### config.mk
export PLATFORM = asap7
export DESIGN_NAME = dm_access_ctrl
export DESIGN_NICKNAME = d
export VERILOG_FILES = /design/src/rtl/dm_access_ctrl.sv
export SDC_FILE = /design/constraint.sdc
export NUM_CORES = 1
export LEC_CHECK = 0
export ABC_AREA = 1
export ABC_CLOCK_PERIOD_IN_PS = 535
export BUFFER_PORTS_ARGS = -buffer_cell BUFx2_ASAP7_75t_R
export CAP_MARGIN = 20
export CORE_UTILIZATION = 25
export CORNER = WC
export CTS_BUF_LIST = BUFx4_ASAP7_75t_R BUFx8_ASAP7_75t_R
export DETAILED_ROUTE_END_ITERATION = 10
export GPL_ROUTABILITY_DRIVEN = 0
export PLACE_DENSITY = 0.54
export RECOVER_POWER = 100
export SLEW_MARGIN = 20
export SYNTH_ARGS = -nofsm -noshare
export SYNTH_HDL_FRONTEND = slang
export SYNTH_SLANG_ARGS = --single-unit
export TNS_END_PERCENT = 5
### constraint.sdc
# times in ps, capacitances in fF
create_clock -name clk -period 535 [get_ports clk]
set_input_delay 160.5 -clock clk [delete_from_list [all_inputs] [get_ports clk]]
set_output_delay 160.5 -clock clk [all_outputs]
set_load 3 [all_outputs]
### src/rtl/dm_access_ctrl.sv
// -----------------------------------------------------------------------------
// dm_access_ctrl
//   Sequences the single data-memory port and shares it between the CPU MEM
//   stage and a DMA/debug requester. Builds byte enables and lane-replicated
//   write data for word/half/byte stores and stalls the CPU until its access
//   completes.
//
//   Handshakes: a requester raises *_req with its controls and holds them
//   until it sees the one-cycle *_done pulse. mem_req is held high with stable
//   mem_* controls until mem_ack is sampled high on a rising clock edge, or
//   until the timeout aborts the access.
//
// Ports
//   clk, reset                  clock, synchronous active-high reset
//   cpu_req/we/size/addr/wdata  CPU access request (size 000 W, 001 H, 010 B)
//   cpu_stall                   cpu_req & ~cpu_done
//   cpu_done/err/rdata          CPU completion pulse, error flag, raw mem word
//   dma_req/we/addr/wdata       DMA word access request
//   dma_done/err/rdata          DMA completion pulse, timeout flag, read word
//   mem_req/we/addr/be/wdata    data-memory request side
//   mem_rdata/ack               data-memory response side
//   state_dbg                   current FSM state (0 IDLE, 1 BUSY, 2 RESP)
// -----------------------------------------------------------------------------
module dm_access_ctrl #(
  parameter int FAIR_LIMIT = 4,
  parameter int TIMEOUT    = 16
) (
  input  logic        clk,
  input  logic        reset,
  input  logic        cpu_req,
  input  logic        cpu_we,
  input  logic [2:0]  cpu_size,
  input  logic [31:0] cpu_addr,
  input  logic [31:0] cpu_wdata,
  output logic        cpu_stall,
  output logic        cpu_done,
  output logic        cpu_err,
  output logic [31:0] cpu_rdata,
  input  logic        dma_req,
  input  logic        dma_we,
  input  logic [31:0] dma_addr,
  input  logic [31:0] dma_wdata,
  output logic        dma_done,
  output logic        dma_err,
  output logic [31:0] dma_rdata,
  output logic        mem_req,
  output logic        mem_we,
  output logic [31:0] mem_addr,
  output logic [3:0]  mem_be,
  output logic [31:0] mem_wdata,
  input  logic [31:0] mem_rdata,
  input  logic        mem_ack,
  output logic [1:0]  state_dbg
);

  localparam int FW = $clog2(FAIR_LIMIT + 1);
  localparam int TW = (TIMEOUT > 1) ? $clog2(TIMEOUT) : 1;

  typedef enum logic [1:0] {IDLE = 2'd0, BUSY = 2'd1, RESP = 2'd2} state_t;

  state_t        state, state_next;
  logic          owner;        // 0 = CPU, 1 = DMA
  logic          l_we;
  logic [2:0]    l_size;
  logic [31:0]   l_addr;
  logic [31:0]   l_wdata;
  logic          err_r;
  logic [31:0]   rdata_r;
  logic [FW-1:0] fair_cnt;
  logic [TW-1:0] to_cnt;

  logic cpu_win, dma_win, cpu_legal, to_last;

  // CPU keeps priority until it has taken FAIR_LIMIT grants in a row while
  // the DMA was waiting.
  assign cpu_win = (state == IDLE) && cpu_req &&
                   !(dma_req && (fair_cnt == FW'(FAIR_LIMIT)));
  assign dma_win = (state == IDLE) && dma_req && !cpu_win;
  assign to_last = (to_cnt == TW'(TIMEOUT - 1));

  always_comb begin
    case (cpu_size)
      3'b000:  cpu_legal = (cpu_addr[1:0] == 2'b00);
      3'b001:  cpu_legal = !cpu_addr[0];
      3'b010:  cpu_legal = 1'b1;
      default: cpu_legal = 1'b0;
    endcase
  end

  // State register
  always_ff @(posedge clk) begin
    if (reset) state <= IDLE;
    else       state <= state_next;
  end

  // Next-state logic
  always_comb begin
    state_next = state;
    case (state)
      IDLE: begin
        // An illegal CPU access skips the memory entirely.
        if (cpu_win)      state_next = cpu_legal ? BUSY : RESP;
        else if (dma_win) state_next = BUSY;
      end
      BUSY:    if (mem_ack || to_last) state_next = RESP;
      RESP:    state_next = IDLE;
      default: state_next = IDLE;
    endcase
  end

  // Latched access, fairness and timeout bookkeeping
  always_ff @(posedge clk) begin
    if (reset) begin
      owner    <= 1'b0;
      l_we     <= 1'b0;
      l_size   <= 3'b000;
      l_addr   <= 32'h0;
      l_wdata  <= 32'h0;
      err_r    <= 1'b0;
      rdata_r  <= 32'h0;
      fair_cnt <= '0;
      to_cnt   <= '0;
    end else begin
      if (cpu_win) begin
        owner    <= 1'b0;
        l_we     <= cpu_we;
        l_size   <= cpu_size;
        l_addr   <= cpu_addr;
        l_wdata  <= cpu_wdata;
        err_r    <= !cpu_legal;
        to_cnt   <= '0;
        fair_cnt <= dma_req ? fair_cnt + FW'(1) : '0;
      end else if (dma_win) begin
        owner    <= 1'b1;
        l_we     <= dma_we;
        l_size   <= 3'b000;    // DMA is always a full word
        l_addr   <= dma_addr;
        l_wdata  <= dma_wdata;
        err_r    <= 1'b0;
        to_cnt   <= '0;
        fair_cnt <= '0;
      end
      if (state == BUSY) begin
        if (mem_ack) begin
          rdata_r <= mem_rdata;
          err_r   <= 1'b0;
        end else begin
          to_cnt <= to_cnt + TW'(1);
          if (to_last) err_r <= 1'b1;
        end
      end
    end
  end

  // Outputs
  always_comb begin
    cpu_done  = (state == RESP) && !owner;
    dma_done  = (state == RESP) && owner;
    cpu_err   = cpu_done && err_r;
    dma_err   = dma_done && err_r;
    mem_req   = 1'b0;
    mem_we    = 1'b0;
    mem_addr  = 32'h0;
    mem_be    = 4'b0000;
    mem_wdata = 32'h0;
    if (state == BUSY) begin
      mem_req  = 1'b1;
      mem_we   = l_we;
      mem_addr = {l_addr[31:2], 2'b00};
      case (l_size)
        3'b001: begin
          mem_be    = l_addr[1] ? 4'b1100 : 4'b0011;
          mem_wdata = {2{l_wdata[15:0]}};
        end
        3'b010: begin
          mem_be    = 4'b0001 << l_addr[1:0];
          mem_wdata = {4{l_wdata[7:0]}};
        end
        default: begin
          mem_be    = 4'b1111;
          mem_wdata = l_wdata;
        end
      endcase
    end
  end

  assign cpu_stall = cpu_req && !cpu_done;
  assign cpu_rdata = rdata_r;
  assign dma_rdata = rdata_r;
  assign state_dbg = state;

endmodule

### Word level (Yosys, flattened, before mapping)

Cells that the tools add are included.

* add/sub/neg operators: 2
* $mul: 0
* divide/modulo/power cells: 0
* magnitude comparators: 0
* equal/unequal tests: 10
* shift-type cells: 1
* muxes and demuxes: 33
* bitwise logic cells: 0
* reductions and logical operators: 24

Operators by type and width (count)
* 32-bit two-way mux: 6
* 32-bit case mux with 2 select lines: 1
* 4-bit two-way mux: 6
* 3-bit two-way mux: 4
* 1-bit logical AND: 10
* 1-bit two-way mux: 9
* 2-bit two-way mux: 4
* 4-bit case mux with 2 select lines: 1
* 3-bit by 1-bit == test with 1-bit output, second input constant: 2
* 3-bit by 2-bit == test with 1-bit output, second input constant: 2
* 1-bit logical NOT: 6
* 4-bit by 1-bit adder with 4-bit output, second input constant: 1
* 4-bit == test, second input constant: 1
* 2-bit logical NOT: 2
* 2-bit case mux with 2 select lines: 1
* 2-bit AND reduction: 2
* 1-bit by 2-bit left shift with 4-bit output, first input constant: 1
* 3-bit by 1-bit adder with 3-bit output, second input constant: 1
* 3-bit == test, second input constant: 1
* 3-bit logical NOT: 1
* 3-bit inequality test, second input constant: 1
* 1-bit case mux with 3 select lines: 1
* 2-bit by 1-bit == test with 1-bit output, second input constant: 1
* 2-bit == test, second input constant: 1
* other kinds (4): 4

* bits in registers: 111
* latch bits: 0
* memory bits (writable): 0
* memory bits (read-only): 0
* bits of input ports: 170
* output and inout bits: 141
* logic and storage cells: 80
* memories: 0

### Depth between registers and ports, before layout

Gate-level depths: netlist of the first run.

* depth after elaboration: 11
* mapped depth: 9
* gate-level depth less buffers: 7

### Worst setup path before layout of the first run

No wires, ideal clock.

* kind: register -> output
* start: register l_size[1]
* end: output mem_wdata[17]
* arrival time: 341.2 ps
* data required time: 374.5 ps
* setup slack: 33.3 ps
* stages on the path, launching flop included: 8
* path buffers: 2
* path through: DFFHQNx1 > INVx1 > AND3x1 > BUFx3 > NOR2x1 > BUFx2 > AO21x1 > AOI21x1

* word-level cells in the longest chain between the ends: 3
* elaborated cells on any way between the ends: 4
* those cells by class: eq/ne: 2; mux: 2

RTL lines
* start, declared: RTL line 64 `logic [2:0] l_size;`
* start signal, assigned: RTL line 127 `l_size <= cpu_size;`
* 3-bit by 2-bit == test with 1-bit output or 3-bit by 1-bit == test with 1-bit output (tied branches): RTL line 170 `case (l_size)`
* 32-bit case mux with 2 select lines *: RTL line 170
* 32-bit two-way mux *: RTL line 166 `if (state == BUSY) begin`
* end, declared: RTL line 50 `output logic [31:0] mem_wdata,`

Mark *: on every way between the ends. The rest lies on a longest branch, timed or not.

### Final worst setup path of the first run

* start: register l_size[1]
* end: output mem_wdata[20]

Same word-level chain as after synthesis.

==> results_dict.tcl, run 1 <==
set metrics [dict create \
    timing.max_slew.rel_slack_pct 28.6 \
    postLayoutCoreUtil_pct 30.1 \
    layout_commonest_cell "BUFx2" \
    synth_seq_area_share_pct 29.5 \
    io_buffer_count 308 \
    syn2layout_area_growth_pct 18.9 \
    reg2reg_depth 7 \
    crit_arrival_ps 431 \
    ir_worst_vdd_mv 2.84 \
    synth_area_leaders "DFFHQNx1, NAND2x1, AOI21x1, NOR2x1, BUFx2" \
    cp.required_ps 375 \
    avgViaCountPerCell 6.16 \
    drt-total-wl_um 2960 \
    crit_path_start_kind "flop" \
    dr_wl_m4_um 361 \
    outcome "finished, violations left" \
    antennaDiodeCount 0 \
    overflow 0 \
    die_h_um 23.0 \
    rows 77 \
    place_ws_ps 19.1 \
    max_freq_ghz 1.69 \
    max_cap_viol_count 0 \
    power_density_nw_per_um2 7380 \
    cts.htree.levels 3 \
    final-setup-viol-count 50 \
    grt_max_degree 54 \
    drt-m2-wl_um 1270 \
    finalNonFillerCells 1358 \
    die_area_um2 527 \
    synth_top_area_cell "DFFHQNx1" \
    grt_pass1_wl_um 4420 \
    drt_pass1_iterations 3 \
    initialDrtViolationCount 80 \
    holdPathEnd "l_addr[1]" \
    postRouteAntennaNets 0 \
    design_area_um2 131 \
    cts_made_buffers 9 \
    endpoint_kind "primary output" \
    combPwrFrac_pct 56.5 \
    internal_power_uw 527 \
    worstSetupPathType "flop to primary output" \
    fin_ws_ps -56.4 \
    min_path_type "input pin to flop" \
    dp_hpwl_um 2290 \
    ff2ff_setup_slack_ps 8 \
    syn_area_um2 110 \
    failed_checks "negative setup slack" \
    track_usage_pct 6.70 \
    period_share_pct 111 \
    holdPathStages 3 \
    die_x_um 23.0 \
    worstSkewPairLatency_ps 105 \
    num-nets-final 1369 \
    place_inst 1338 \
    dpl_cell_area_um2 128 \
    r2r_end "cpu_rdata[26]" \
    slew_viol_final 0 \
    cts_tree "done" \
    clkPwrFrac_pct 10.5 \
    worstPathMaxFanout 9 \
    synth_top_cell_area_share_pct 29.5 \
    rsz0062_at_grt "yes" \
    post-route-min-period_ps 591 \
    ys_seq_elements 111 \
    coreArea_um2 434 \
    hp-start "dma_addr[1]" \
    drive_above_1_share_pct 37.9 \
    max_slew.worst_pin.slew_ps 229 \
    p_seq_share_pct 33.0 \
    p_leak_uw 1.60 \
    netSwitchingFraction_pct 45.2 \
    clk_path_buf_depth 2 \
    synth-compound-area-share_pct 18.2 \
    r2r-start "state_dbg[1]" \
    yosys_warnings 1 \
    syn_area_per_cell_um2 0.112 \
    start_util_pct 25.3 \
    switchingPower_uw 435 \
    hold_viol 0 \
    skew_ps 10.0 \
    grt_pass1_vias 8045 \
    clk_pin_slew_ps 52 \
    cts.sinks 111 \
    root_buffer "BUFx4" \
    syn_inst 977 \
    synth-simple-area-share_pct 36.7 \
    synth_xor_area_share_pct 0.292 \
    cts-hold-fix-buffers 0 \
    synth_comb_area_leader "simple AND/OR/NAND/NOR gates" \
    wl_per_cell_um 2.18 \
    synth_cell_types 30 \
    wl_m3_um 1220 \
    vias 8364 \
    drc 0 \
    mostFrequentLayoutCells "BUFx2, NAND2x1, NOR2x1" \
    num_io_pins 311 \
    finalSetupTns_ps -1761 \
    synthAdderAreaFrac_pct 0 \
]
[state kept, by name (all words and copies together), names as in the netlist]
register / cells
l_we: 1
err_r: 1
l_size: 3
to_cnt: 4
l_addr: 32
owner: 1
state_dbg: 2
l_wdata: 32
fair_cnt: 3
cpu_rdata: 32
[worst max-delay path: stages (launching register included)]
cell	delay, ps
DFFHQNx1	99
INVx1	26
AND3x4	45
NOR2x2	23
BUFx6f	35
AO21x1	40
AOI21x1	20
BUFx3	35
[Yosys cell counts]
master	number
AND4x1	1
BUFx3	29
BUFx4f	7
OR2x2	41
AO21x1	13
NAND3x2	1
AOI22x1	8
OA211x2	33
NAND2x1	226
XNOR2x2	1
AOI21x1	102
OAI22x1	3
BUFx6f	17
BUFx2	75
OA21x2	8
INVx2	3
NOR3x1	1
OAI21x1	6
TIELOx1	1
NAND3x1	1
NAND2x2	4
BUFx12f	3
XOR2x2	1
DFFHQNx1	111
AND3x1	43
NOR2x1	131
AND2x2	3
NOR2x2	1
INVx5	1
INVx1	102
[per-stage QoR]
step | hold slack (ps) | total power [uW]
2_1_floorplan | 79.2 | 792
3_3_place_gp | 82.2 | 870
3_5_place_dp | 83.8 | 871
4_1_cts | 75.2 | 980
5_1_grt | 73.2 | 1010
6_report | 84.0 | 964
[power groups by stage]
stage	clock network, uW	logic (uW)	registers [uW]
6_report	101	545	318
5_1_grt	112	578	322
4_1_cts	106	556	319
3_5_place_dp	0	544	327
3_3_place_gp	0	542	327
2_1_floorplan	0	469	323
[routing by layer]
layer | share of wire [%] | vias up | GRT usage [%]
M1 | - | 3403 | -
M2 | 43 | 4368 | 15.6
M3 | 41 | 471 | 11.6
M4 | 12 | 120 | 4.11
M5 | 3.6 | 2 | 1.84
M6 | 0 | 0 | 0
M7 | 0 | - | 0
[cell type report]
| class | instances | area, um^2 |
|---|---|---|
| Fill cell | 2092 | 304 |
| Clock buffer | 10 | 1.02 |
| Tap cell | 154 | 4.49 |
| Sequential cell | 111 | 32.4 |
| Multi-Input combinational cell | 628 | 60.8 |
| Inverter | 106 | 4.77 |
| Timing Repair Buffer | 341 | 26.3 |
| Clock inverter | 6 | 0.744 |
| Tie cell | 2 | 0.0875 |
[cells by family after synthesis]
family | after synthesis
AO/OA/AOI/OAI | 173
other | 1
buffers and inverters | 237
AND/OR/NAND/NOR | 453
XOR/XNOR | 2
flip-flops | 111
[how the worst max path moves through the flow]
stage	cells after the start	slack, ps	startpoint	to
detailed placement	7	19	l_size[1]	mem_wdata[19]
floorplan	7	33	l_size[1]	mem_wdata[17]
finish	7	-56	l_size[1]	mem_wdata[20]
global route	7	-81	l_size[1]	mem_wdata[19]
CTS	7	-68	l_size[0]	mem_wdata[20]
global placement	7	22	l_size[1]	mem_wdata[19]
[timing repair]
item                                    4_1_cts  5_1_grt
setup buffers                                 2        1
gates cloned                                  1        0
endpoints found under the setup margin       71       73
resized for setup                            35        8
pin swaps                                     1        3
Note: power is estimated with default switching activity, not from simulation.
==> run 2, diff against run 1 <==
--- a/config.mk
+++ b/config.mk
@@ -6,7 +6,7 @@
 export NUM_CORES = 1
 export LEC_CHECK = 0
 export ABC_AREA = 1
-export ABC_CLOCK_PERIOD_IN_PS = 535
+export ABC_CLOCK_PERIOD_IN_PS = 670
 export BUFFER_PORTS_ARGS = -buffer_cell BUFx2_ASAP7_75t_R
 export CAP_MARGIN = 20
 export CORE_UTILIZATION = 25
==> constraint.sdc (replaced) <==
# times in ps, capacitances in fF
create_clock -name clk -period 670 [get_ports clk]
set_input_delay 201 -clock clk [delete_from_list [all_inputs] [get_ports clk]]
set_output_delay 201 -clock clk [all_outputs]
set_load 3 [all_outputs]
==> run 2 against run 1 <==
Effect of this change: the flow now finishes without violations; non-clock buffer count decreased by 4; sequential share of layout area grew 0.29 points; total power fell by 21%; via count up 0.49%; wire length rose by 1.1%; worst setup slack gained 67 ps; worst hold slack got worse by 0.72 ps; critical path depth stayed put; global-route usage about the same; sequential power fell by 20%; register-to-register slack improved by 33 ps; combinational power shrank 21%.
==> results_dict.tcl, run 2 (same netlist as run 1, synthesis figures left out) <==
set metrics [dict create \
    outcome "completed" \
    max_freq_ghz 1.52 \
    period_share_pct 98.4 \
    worstPathMaxFanout 6 \
    crit_path_start_kind "flop" \
    drt_pass1_iterations 3 \
    reg2reg_depth 6 \
    max_cap_viol_count 0 \
    dpl_cell_area_um2 127 \
    clk_path_buf_depth 2 \
    vias 8405 \
    slew_viol_final 0 \
    ir_worst_vdd_mv 2.19 \
    grt_pass1_vias 8015 \
    cts_tree "done" \
    io_buffer_count 308 \
    track_usage_pct 6.72 \
    postRouteAntennaNets 0 \
    grt_pass1_wl_um 4400 \
    initialDrtViolationCount 95 \
    timing.max_slew.rel_slack_pct 23.1 \
    die_h_um 23.0 \
    num_io_pins 311 \
    max_slew.worst_pin.slew_ps 246 \
    finalNonFillerCells 1355 \
    drive_above_1_share_pct 37.4 \
    multi_input_area_um2 60.5 \
    cts.sinks 111 \
    design_area_um2 129 \
    cts.htree.levels 3 \
    crit_arrival_ps 458 \
    num-nets-final 1366 \
    p_leak_uw 1.55 \
    netSwitchingFraction_pct 45.3 \
    switchingPower_uw 347 \
    drt-total-wl_um 2990 \
    r2r-start "state_dbg[1]" \
    cp.required_ps 469 \
    place_inst 1335 \
    avgViaCountPerCell 6.20 \
    ff2ff_setup_slack_ps 41 \
    mostFrequentLayoutCells "BUFx2, NAND2x1, NOR2x1" \
    clk_pin_slew_ps 49 \
    root_buffer "BUFx4" \
    hp-start "l_size[1]" \
    syn2layout_area_growth_pct 17.6 \
    dp_hpwl_um 2300 \
    rsz0062_at_grt "yes" \
    start_util_pct 25.3 \
    holdPathStages 1 \
    drc 0 \
    internal_power_uw 417 \
    die_area_um2 527 \
    clkPwrFrac_pct 10.8 \
    post-route-min-period_ps 659 \
    worstSetupPathType "flop to primary output" \
    final-setup-viol-count 0 \
    seq_area_um2 32.4 \
    layout_commonest_cell "BUFx2" \
    postLayoutCoreUtil_pct 29.7 \
    die_x_um 23.0 \
    coreArea_um2 434 \
    hold_slack_ps 83.3 \
    grt_max_degree 47 \
    hold_viol 0 \
    holdPathEnd "l_size[1]" \
    min_path_type "flop to flop" \
    endpoint_kind "primary output" \
    overflow 0 \
    r2r_end "cpu_rdata[1]" \
    combPwrFrac_pct 56.0 \
    rows 77 \
    worstSkewPairLatency_ps 107 \
    p_seq_share_pct 33.2 \
    wl_per_cell_um 2.21 \
    cts_made_buffers 9 \
    power_density_nw_per_um2 5920 \
    skew_ps 8.63 \
    nFillCells 2108 \
    antennaDiodeCount 0 \
]
## run 2: changes by cell type in the layout (fill, tap and decap cells not counted), sizes merged
cell / previous run / this run
BUF: 351 / 347
CKINVDC: 1 / 0
INV: 111 / 112
NOR2: 132 / 133
## run 2: how the worst max path moves through the flow
stage               endpoint  cells after the start          from  slack, ps
2_1_floorplan  mem_wdata[17]                      7     l_size[1]        128
3_3_place_gp   mem_wdata[23]                      6     l_size[1]         62
3_5_place_dp   mem_wdata[23]                      6     l_size[1]         61
4_1_cts        mem_wdata[20]                      6  state_dbg[0]         -2
5_1_grt        mem_wdata[27]                      7     l_size[0]        -13
6_report       mem_wdata[27]                      7     l_size[0]         11
## run 2: critical path: stages (launching register included)
cell      delay [ps]
DFFHQNx1         101
INVx1             20
AND3x2            63
NOR2x2            41
BUFx6f            42
NAND2x1           22
AOI21x1           18
BUFx2             41
## run 2: power by group through the flow
stage	clock [uW]	combinational, uW	sequential (uW)
floorplan	0	375	258
global placement	0	429	261
detailed placement	0	430	261
CTS	86.2	434	254
global route	90.8	454	257
finish	83.0	428	254
## run 2: layout make-up
class                      instances  share of cell area [%]
clock buffer                      10                   0.847
clock inverter                     6                   0.418
inverter                         106                    3.65
multi-input combinational        629                    46.8
sequential                       111                    25.1
tap                              154                    3.48
tie                                2                  0.0677
timing repair buffer             337                    19.6
## run 2: through the flow
stage	power (uW)	TNS [ps]	worst slack, ps
after floorplan	633	0	128
after global placement	690	0	61.8
after detailed placement	691	0	60.8
after CTS	774	-7.69	-2.23
after global routing	801	-157	-13.2
final	765	0	10.8
## run 2: what timing repair did
action                                 4_1_cts  5_1_grt
hold buffers                                 0        0
pin swaps                                    1        1
setup buffers                                2        0
endpoints found under the hold margin        0        0
setup endpoints to repair                   28       37
resized for setup                            6        9
cloned                                       0        2
## run 2: metal layers
layer / part of all wire, % / wire length (um) / track usage (%)
M2: 41 / 1230 / 14.9
M3: 41 / 1240 / 11.8
M4: 13 / 394 / 4.36
M5: 4.5 / 135 / 2.20
M6: 0 / 0 / 0
M7: 0 / 0 / 0
==> run 3, diff against run 2 <==
--- a/config.mk
+++ b/config.mk
@@ -6,9 +6,9 @@
 export NUM_CORES = 1
 export LEC_CHECK = 0
 export ABC_AREA = 1
-export ABC_CLOCK_PERIOD_IN_PS = 670
+export ABC_CLOCK_PERIOD_IN_PS = 828
 export BUFFER_PORTS_ARGS = -buffer_cell BUFx2_ASAP7_75t_R
-export CAP_MARGIN = 20
+export CAP_MARGIN = 30
 export CORE_UTILIZATION = 25
 export CORNER = WC
 export CTS_BUF_LIST = BUFx4_ASAP7_75t_R BUFx8_ASAP7_75t_R
==> constraint.sdc (replaced) <==
# times in ps, capacitances in fF
create_clock -name clk -period 828 [get_ports clk]
set_input_delay 248.4 -clock clk [delete_from_list [all_inputs] [get_ports clk]]
set_output_delay 248.4 -clock clk [all_outputs]
set_load 3 [all_outputs]
==> run 3 against run 2 <==
Effect of this change: the run now ends with max-slew violations unresolved; clock power is 20% lower; global-route usage is 0.13 points lower; clock skew is 0.73 ps higher; via count is 2.1% lower; worst hold slack worse by 0.38 ps; final cell count is 0.44% lower; final area is 0.18% lower; critical path type unchanged.
==> results_dict.tcl, run 3 (same netlist as run 1, synthesis figures left out) <==
set metrics [dict create \
    outcome "finished, violations left" \
    failed_checks "max-slew violations" \
    grt_pass1_vias 7855 \
    root_buffer "BUFx4" \
    postRouteAntennaNets 0 \
    die_area_um2 527 \
    switchingPower_uw 280 \
    rsz0062_at_grt "no" \
    skew_ps 9.36 \
    design_area_um2 129 \
    antennaDiodeCount 0 \
    power_density_nw_per_um2 4760 \
    drt_pass1_iterations 4 \
    syn2layout_area_growth_pct 17.3 \
    overflow 0 \
    worstSetupPathType "flop to primary output" \
    slew_viol_final 82 \
    final-setup-viol-count 0 \
    max_slew.worst_pin.slew_ps 428 \
    multi_input_area_um2 60.5 \
    avgViaCountPerCell 6.10 \
    endpoint_kind "primary output" \
    num-nets-final 1360 \
    worstPathMaxFanout 30 \
    start_util_pct 25.3 \
    seq_area_um2 32.4 \
    hold_viol 0 \
    p_leak_uw 1.54 \
    cts_made_buffers 9 \
    drt-total-wl_um 2910 \
    timing.max_slew.rel_slack_pct -33.9 \
    cts.htree.levels 3 \
    wl_per_cell_um 2.15 \
    track_usage_pct 6.59 \
    layout_commonest_cell "BUFx2" \
    internal_power_uw 332 \
    slowest_delay_ps 131 \
    cts_tree "done" \
    cts.sinks 111 \
    ir_worst_vdd_mv 1.62 \
    combPwrFrac_pct 55.5 \
    grt_max_degree 47 \
    clk_pin_slew_ps 50 \
    clk_path_buf_depth 2 \
    initialDrtViolationCount 108 \
    post-route-min-period_ps 781 \
    min_path_type "flop to flop" \
    finalSetupTns_ps 0 \
    drc 0 \
    rows 77 \
    die_h_um 23.0 \
    grt_pass1_wl_um 4350 \
    clkPwrFrac_pct 10.8 \
    dpl_cell_area_um2 127 \
    io_buffer_count 308 \
    dp_hpwl_um 2270 \
    max_freq_ghz 1.28 \
    netSwitchingFraction_pct 45.6 \
    die_x_um 23.0 \
    max_cap_viol_count 0 \
    crit_arrival_ps 532 \
    cp.required_ps 580 \
    coreArea_um2 434 \
    vias 8231 \
    crit_slowest_cell "DFFHQNx1" \
    p_seq_share_pct 33.8 \
    worstSkewPairLatency_ps 107 \
    num_io_pins 311 \
    nFillCells 2071 \
    mostFrequentLayoutCells "BUFx2, NAND2x1, NOR2x1" \
    ff2ff_setup_slack_ps 308 \
    cp_cell_sequence "INVx1 > NAND2x1 > BUFx6f > AO21x1 > AOI21x1 > BUFx2" \
    period_share_pct 94.3 \
    drive_above_1_share_pct 37.1 \
    crit_path_start_kind "flop" \
    cts-hold-fix-buffers 0 \
]
run 3: changes by cell type in the layout (fill, tap and decap cells not counted), moves of 2 or more:
cell and delta:
BUFx6f -3, AND3x1 +2, AND3x2 -2, BUFx3 -2
CKINVDCx5p33 +2, INVx4 -2
run 3: path summary, 6_finish.rpt:
| check | startpoint | endpoint | depth (start not counted) |
|---|---|---|---|
| hold reg to reg | l_size[1] | l_size[1] | 1 |
| setup reg to reg | state_dbg[1] | l_addr[28] | 6 |
| setup / recovery | state_dbg[0] | mem_wdata[23] | 6 |
| hold / removal | l_size[1] | l_size[1] | 1 |
run 3: timing repair:
action,in CTS,in global routing
gates resized for setup,0,1
hold endpoints to repair,0,0
endpoints found under the setup margin,0,20
setup buffers,0,0
run 3: metal layers:
layer | vias to the layer above | wire, um | global-route usage [%]
M1 | 3384 | - | -
M2 | 4241 | 1200 | 14.8
M3 | 486 | 1190 | 11.3
M4 | 120 | 385 | 4.18
M5 | 0 | 133 | 2.35
M6 | 0 | 0 | 0
M7 | - | 0 | 0
run 3: area by class of cell:
cell class / instances / share of cell area (%)
clock inverter: 7 / 0.837
tie: 2 / 0.0679
sequential: 111 / 25.1
clock buffer: 9 / 0.713
inverter: 106 / 3.68
multi-input combinational: 628 / 46.9
timing repair buffer: 332 / 19.2
tap: 154 / 3.48
run 3: metrics by stage:
stage	utilization [%]	setup WS [ps]	hold slack, ps	total power [uW]	instances
floorplan	-	238	79.2	512	978
global placement	29.1	152	81.9	555	1329
detailed placement	29.1	140	83.9	556	1329
CTS	29.6	6.50	84.1	620	1345
global route	29.7	12.7	85.4	643	1349
finish	29.7	47.5	82.9	614	1349
run 3: power groups by stage:
stage	clock network (uW)	logic [uW]	registers [uW]
2_1_floorplan	0	304	209
3_3_place_gp	0	342	213
3_5_place_dp	0	343	213
4_1_cts	69.1	344	208
5_1_grt	72.4	361	210
6_report	66.1	340	207
run 3: worst max-delay path: cells and delay by family (launching register included):
| family | cells | cell delay (ps) |
|---|---|---|
| AOI/OAI and AO/OA | 2 | 63 |
| buffers and inverters | 3 | 147 |
| and+or+nand+nor | 1 | 65 |
| DFF | 1 | 131 |
